## config.mk

```make
export PLATFORM = asap7
export DESIGN_NAME = hazard_forward_ctrl
export DESIGN_NICKNAME = d
export VERILOG_FILES = /design/src/rtl/hazard_forward_ctrl.sv
export SDC_FILE = /design/constraint.sdc
export NUM_CORES = 1
export LEC_CHECK = 0
export BUFFER_PORTS_ARGS = -buffer_cell BUFx4_ASAP7_75t_R
export CAP_MARGIN = 20
export CORE_UTILIZATION = 56
export CORNER = BC
export CTS_CLUSTER_SIZE = 16
export DETAILED_ROUTE_END_ITERATION = 12
export PLACE_DENSITY = 0.81
export SYNTH_ARGS = -nofsm -noshare
export SYNTH_HDL_FRONTEND = slang
export SYNTH_HIERARCHICAL = 1
export SYNTH_MINIMUM_KEEP_SIZE = 0
export SYNTH_SLANG_ARGS = --single-unit
```

## constraint.sdc

```tcl
# times in ps, capacitances in fF
create_clock -name i_clk -period 310 [get_ports i_clk]
set_input_delay 62 -clock i_clk [delete_from_list [all_inputs] [get_ports i_clk]]
set_output_delay 62 -clock i_clk [all_outputs]
set_load 2 [all_outputs]
```

## src/rtl/hazard_forward_ctrl.sv

```systemverilog
// Hazard/forwarding control for the 5-stage RV32I pipeline: tracks in-flight
// destinations, drives ALU operand forwarding selects and load-use/branch stall/flush.

// Forward select for one ALU operand; M result beats W because it is younger.
module hfc_fwd_sel #(
  parameter int REG_ADDR_W = 5
) (
  input  logic [REG_ADDR_W-1:0] ex_rs,
  input  logic [REG_ADDR_W-1:0] mem_rd,
  input  logic                  mem_regwrite,
  input  logic [REG_ADDR_W-1:0] wb_rd,
  input  logic                  wb_regwrite,
  output logic [1:0]            sel
);
  localparam logic [1:0] SEL_RF = 2'b00;
  localparam logic [1:0] SEL_WB = 2'b01;
  localparam logic [1:0] SEL_MEM = 2'b10;

  logic mem_hit, wb_hit;

  // x0 is hardwired zero, so a write to it never produces a forwardable value
  assign mem_hit = mem_regwrite && (mem_rd != '0) && (mem_rd == ex_rs);
  assign wb_hit  = wb_regwrite  && (wb_rd  != '0) && (wb_rd  == ex_rs);

  always_comb begin
    sel = SEL_RF;
    if (mem_hit)     sel = SEL_MEM;
    else if (wb_hit) sel = SEL_WB;
  end
endmodule

module hazard_forward_ctrl #(
  parameter int REG_ADDR_W = 5,
  parameter int CNT_W      = 16
) (
  input  logic                  i_clk,
  input  logic                  i_rst_n,
  input  logic [REG_ADDR_W-1:0] i_id_rs1,
  input  logic [REG_ADDR_W-1:0] i_id_rs2,
  input  logic [REG_ADDR_W-1:0] i_id_rd,
  input  logic                  i_id_regwrite,
  input  logic                  i_id_is_load,
  input  logic                  i_ex_pc_src,
  output logic [1:0]            o_fwd_a_sel,
  output logic [1:0]            o_fwd_b_sel,
  output logic                  o_stall_f,
  output logic                  o_stall_d,
  output logic                  o_flush_d,
  output logic                  o_flush_e,
  output logic [CNT_W-1:0]      o_stall_cnt
);
  localparam int NUM_OPS = 2;

  typedef struct packed {
    logic [REG_ADDR_W-1:0] rs1;
    logic [REG_ADDR_W-1:0] rs2;
    logic [REG_ADDR_W-1:0] rd;
    logic                  regwrite;
    logic                  is_load;
  } ex_stage_t;

  typedef struct packed {
    logic [REG_ADDR_W-1:0] rd;
    logic                  regwrite;
  } wr_stage_t;

  ex_stage_t        ex_q, ex_d;
  wr_stage_t        mem_q, wb_q;
  logic [CNT_W-1:0] stall_cnt;
  logic             lw_stall;

  logic [NUM_OPS-1:0][REG_ADDR_W-1:0] ex_rs;
  logic [NUM_OPS-1:0][1:0]            fwd_sel;

  // Load in E whose result the D instruction may need; rs2 is matched even if unused
  assign lw_stall = ex_q.is_load && (ex_q.rd != '0) &&
                    ((ex_q.rd == i_id_rs1) || (ex_q.rd == i_id_rs2));

  // A taken branch squashes the D instruction, so a load-use stall on it is moot
  assign o_stall_f = lw_stall && !i_ex_pc_src;
  assign o_stall_d = lw_stall && !i_ex_pc_src;
  assign o_flush_d = i_ex_pc_src;
  assign o_flush_e = lw_stall || i_ex_pc_src;

  always_comb begin
    ex_d = '0;
    if (!o_flush_e) begin
      ex_d.rs1      = i_id_rs1;
      ex_d.rs2      = i_id_rs2;
      ex_d.rd       = i_id_rd;
      ex_d.regwrite = i_id_regwrite;
      ex_d.is_load  = i_id_is_load;
    end
  end

  always_ff @(posedge i_clk) begin
    if (!i_rst_n) begin
      ex_q      <= '0;
      mem_q     <= '0;
      wb_q      <= '0;
      stall_cnt <= '0;
    end else begin
      ex_q           <= ex_d;
      mem_q.rd       <= ex_q.rd;
      mem_q.regwrite <= ex_q.regwrite;
      wb_q           <= mem_q;
      if (o_stall_d && !(&stall_cnt)) stall_cnt <= stall_cnt + CNT_W'(1);
    end
  end

  assign ex_rs = {ex_q.rs2, ex_q.rs1};

  hfc_fwd_sel #(.REG_ADDR_W(REG_ADDR_W)) u_fwd_sel [NUM_OPS-1:0] (
    .ex_rs        (ex_rs),
    .mem_rd       (mem_q.rd),
    .mem_regwrite (mem_q.regwrite),
    .wb_rd        (wb_q.rd),
    .wb_regwrite  (wb_q.regwrite),
    .sel          (fwd_sel)
  );

  assign o_fwd_a_sel = fwd_sel[0];
  assign o_fwd_b_sel = fwd_sel[1];
  assign o_stall_cnt = stall_cnt;
endmodule

```

==> impl_metrics.yaml <==
status:
  status: "complete, no violations"
synth:
  synth_top_area_cell: "DFFHQNx1"
  synth_nets: 281
  ys_seq_elements: 45
  synth.top_cell.area_share_pct: 38.3
  yosys_warnings: 34
  synth_cells: 261
  syn_area_per_cell_sq_um: 0.131
  ys_seq_area_share_pct: 38.3
  async_flop_share_pct: 0
  synth-main-ff-cell: "DFFHQNx1"
  ys_types: 29
  synth_top_cells_by_area: "DFFHQNx1 (38%), XNOR2x2 (9.4%), INVx1 (5.7%)"
  syn-cell-area_sq_um: 34.2
place:
  dp.final_hpwl_um: 439
  port_buffers: 43
  gp_congestion: 0.530
clock_tree:
  cts_tree: "done"
  clkTransAtPathRegs_ps: 31
  cts_buffers: 5
  cts.sinks: 45
  cts_hold_buf: 0
  clock_tree.root_cell: "BUFx2"
  insertion_delay_ps: 41
  cts_resized: 0
  postCtsSetupRepairBufs: 0
  cts_max_level: 2
  clk_path_buf_depth: 2
grt:
  grt_pass1_vias: 2131
  grt_pass1_wl_um: 935
  grt_usage_pct: 7.43
  overflow: 0
  grt_max_degree: 41
floorplan:
  fp.dieH_um: 9.82
  dieArea_sq_um: 96.4
  core-area_sq_um: 58.8
  start_util_pct: 58.2
  fp-row-count: 28
  io-pin-count: 44
  die_x_um: 9.82
pwr:
  irDropWorstVdd_uv: 3140
  p_total_mw: 0.426
  power_frac_seq_pct: 52.8
  switching_share_pct: 23.4
  clkPwrFrac_pct: 34.6
  switchingPower_mw: 0.0999
  p_leak_nw: 27.1
  p_int_mw: 0.326
  power_density_nw_per_um2: 10600
  comb_power_share_pct: 12.6
drt:
  drcViolationCount: 0
  detail-route-antenna-nets: 0
  first_pass_iters: 4
  via_count: 2255
  wl_per_cell_um: 1.55
  avgViaCountPerCell: 6.32
  drtIter0Drc: 67
  routed_wl_um: 552
critical_path:
  startpoint: "ex_q[5]"
  rr_worst_depth: 5
  crit_path_end: "o_stall_f"
  regToRegEndpoint: "o_stall_cnt[10]"
  path_class: "reg2out"
  end_kind: "output port"
  cp-start-kind: "register"
  cp.arrival_ps: 239
  worstPathRequired_ps: 248
  reg2reg_from: "ex_q[5]"
  reg2reg_slack_ps: 77
  crit_fanout: 10
cells_and_area:
  area_growth_pct: 17.9
  num-nets-final: 320
  fillers: 283
  antennaDiodeCount: 0
  drive_above_1_share_pct: 38.5
timing:
  period_needed_ps: 301
  hold_viol: 0
  finalClockSkew_ps: 3.88
  slew_headroom_pct: 70.1
  setup_violations: 0
  finalCritPeriodShare_pct: 97.0
  finalSetupTns_ps: 0
  rsz0062_at_grt: "no"
  clock.fmax_mhz: 3330
  worst_pin_slew_ps: 95.7
  slew_viol_final: 0
flow_run:
  maxCapViolations: 0
min_path:
  hold_path.class: "reg2reg"
-- power by group through the flow --
stage / logic (mW) / clock network [mW] / registers, mW
finish: 0.0536 / 0.148 / 0.225
CTS: 0.0535 / 0.150 / 0.225
detailed placement: 0.0535 / 0 / 0.233
global placement: 0.0531 / 0 / 0.233
global route: 0.0554 / 0.156 / 0.225
floorplan: 0.0408 / 0 / 0.233
-- per-layer routing --
layer	up-vias	routed length [um]	global-route usage [%]
M1	946	-	-
M2	1158	213	16.1
M3	122	267	14.5
M4	29	51	3.20
M5	0	19	2.56
M6	0	0	0
M7	-	0	0
-- cell families after synthesis --
| kind of cell | count (synthesis) | share of synthesized area (%) |
|---|---|---|
| buffers and inverters | 57 | 8.73 |
| flip-flops | 45 | 38.3 |
| AND/OR/NAND/NOR | 102 | 30.7 |
| AO/OA/AOI/OAI | 31 | 9.75 |
| XOR/XNOR | 26 | 12.4 |
-- worst max-delay path: stages (launching register included) --
cell and delay (ps):
DFFHQNx1 53, XNOR2x2 29, OR5x1 42, NAND2x2 25
AND3x1 25, BUFx4 20
-- sequential cells by signal, summed over array words and instances, names as in the netlist --
| signal | flops |
|---|---|
| ex_q | 17 |
| mem_q | 6 |
| o_stall_cnt | 16 |
| wb_q | 6 |
-- cell type report --
class                           instances  area [sq um]  share of cell area [%]
Multi-Input combinational cell        159          18.1                    44.9
Sequential cell                        45          13.2                    32.6
Timing Repair Buffer                   44          4.48                    11.1
Inverter                               45          1.97                    4.88
Tap cell                               56          1.63                    4.05
Clock buffer                            7         0.919                    2.28
Clock inverter                          1        0.0729                   0.181
-- cells in the mapped netlist, types with 5 or more instances --
master / n
AND2x2: 13
AND3x1: 14
AND3x2: 9
AND5x1: 7
AO21x1: 12
BUFx2: 10
DFFHQNx1: 45
INVx1: 45
NAND2x1: 6
NOR2x1: 12
OA211x2: 6
OAI21x1: 5
OR3x1: 9
OR4x1: 10
OR5x1: 6
XNOR2x1: 6
XNOR2x2: 20
-- cells in the final DEF, fill, tap and decap left out, types with 3 or more instances in the layout --
cell / synthesis / routed
NAND2x1: 6 / 6
AND4x1: 3 / 3
OR5x1: 6 / 6
AOI21x1: 3 / 3
XNOR2x1: 6 / 6
INVx1: 45 / 45
BUFx2: 10 / 5
OA211x2: 6 / 6
AND3x1: 14 / 14
NOR3x1: 3 / 3
OR4x1: 10 / 10
AND3x2: 9 / 9
NOR2x1: 12 / 12
AO21x1: 12 / 12
OAI21x1: 5 / 5
AND2x2: 13 / 13
AND5x1: 7 / 7
OR3x1: 9 / 9
DFFHQNx2: 0 / 3
BUFx4: 0 / 43
DFFHQNx1: 45 / 42
XNOR2x2: 20 / 20
OA21x2: 3 / 3
-- worst min-delay path by stage --
stage                           from        to  slack, ps  depth (start not counted)
final                        ex_q[1]  mem_q[0]         33                          1
after global routing      i_id_rd[4]   ex_q[6]         30                          2
after CTS                    ex_q[1]  mem_q[0]         33                          1
after detailed placement     ex_q[1]  mem_q[0]         34                          1
after global placement       ex_q[1]  mem_q[0]         35                          1
after floorplan              ex_q[1]  mem_q[0]         33                          1
-- through the flow --
step           utilization, %  worst slack [ps]  instance area [sq um]  cells  hold WS [ps]
6_report                 68.7              9.29                   40.4    357          33.2
5_1_grt                  68.7              1.27                   40.4    357          30.2
4_1_cts                  68.6              7.37                   40.3    357          32.5
3_5_place_dp             66.9              29.7                   39.3    349          34.4
3_3_place_gp             66.9              30.6                   39.3    349          34.6
2_1_floorplan               -              39.1                   34.2    261          32.8
No activity file was read; power rests on OpenSTA's default activity.
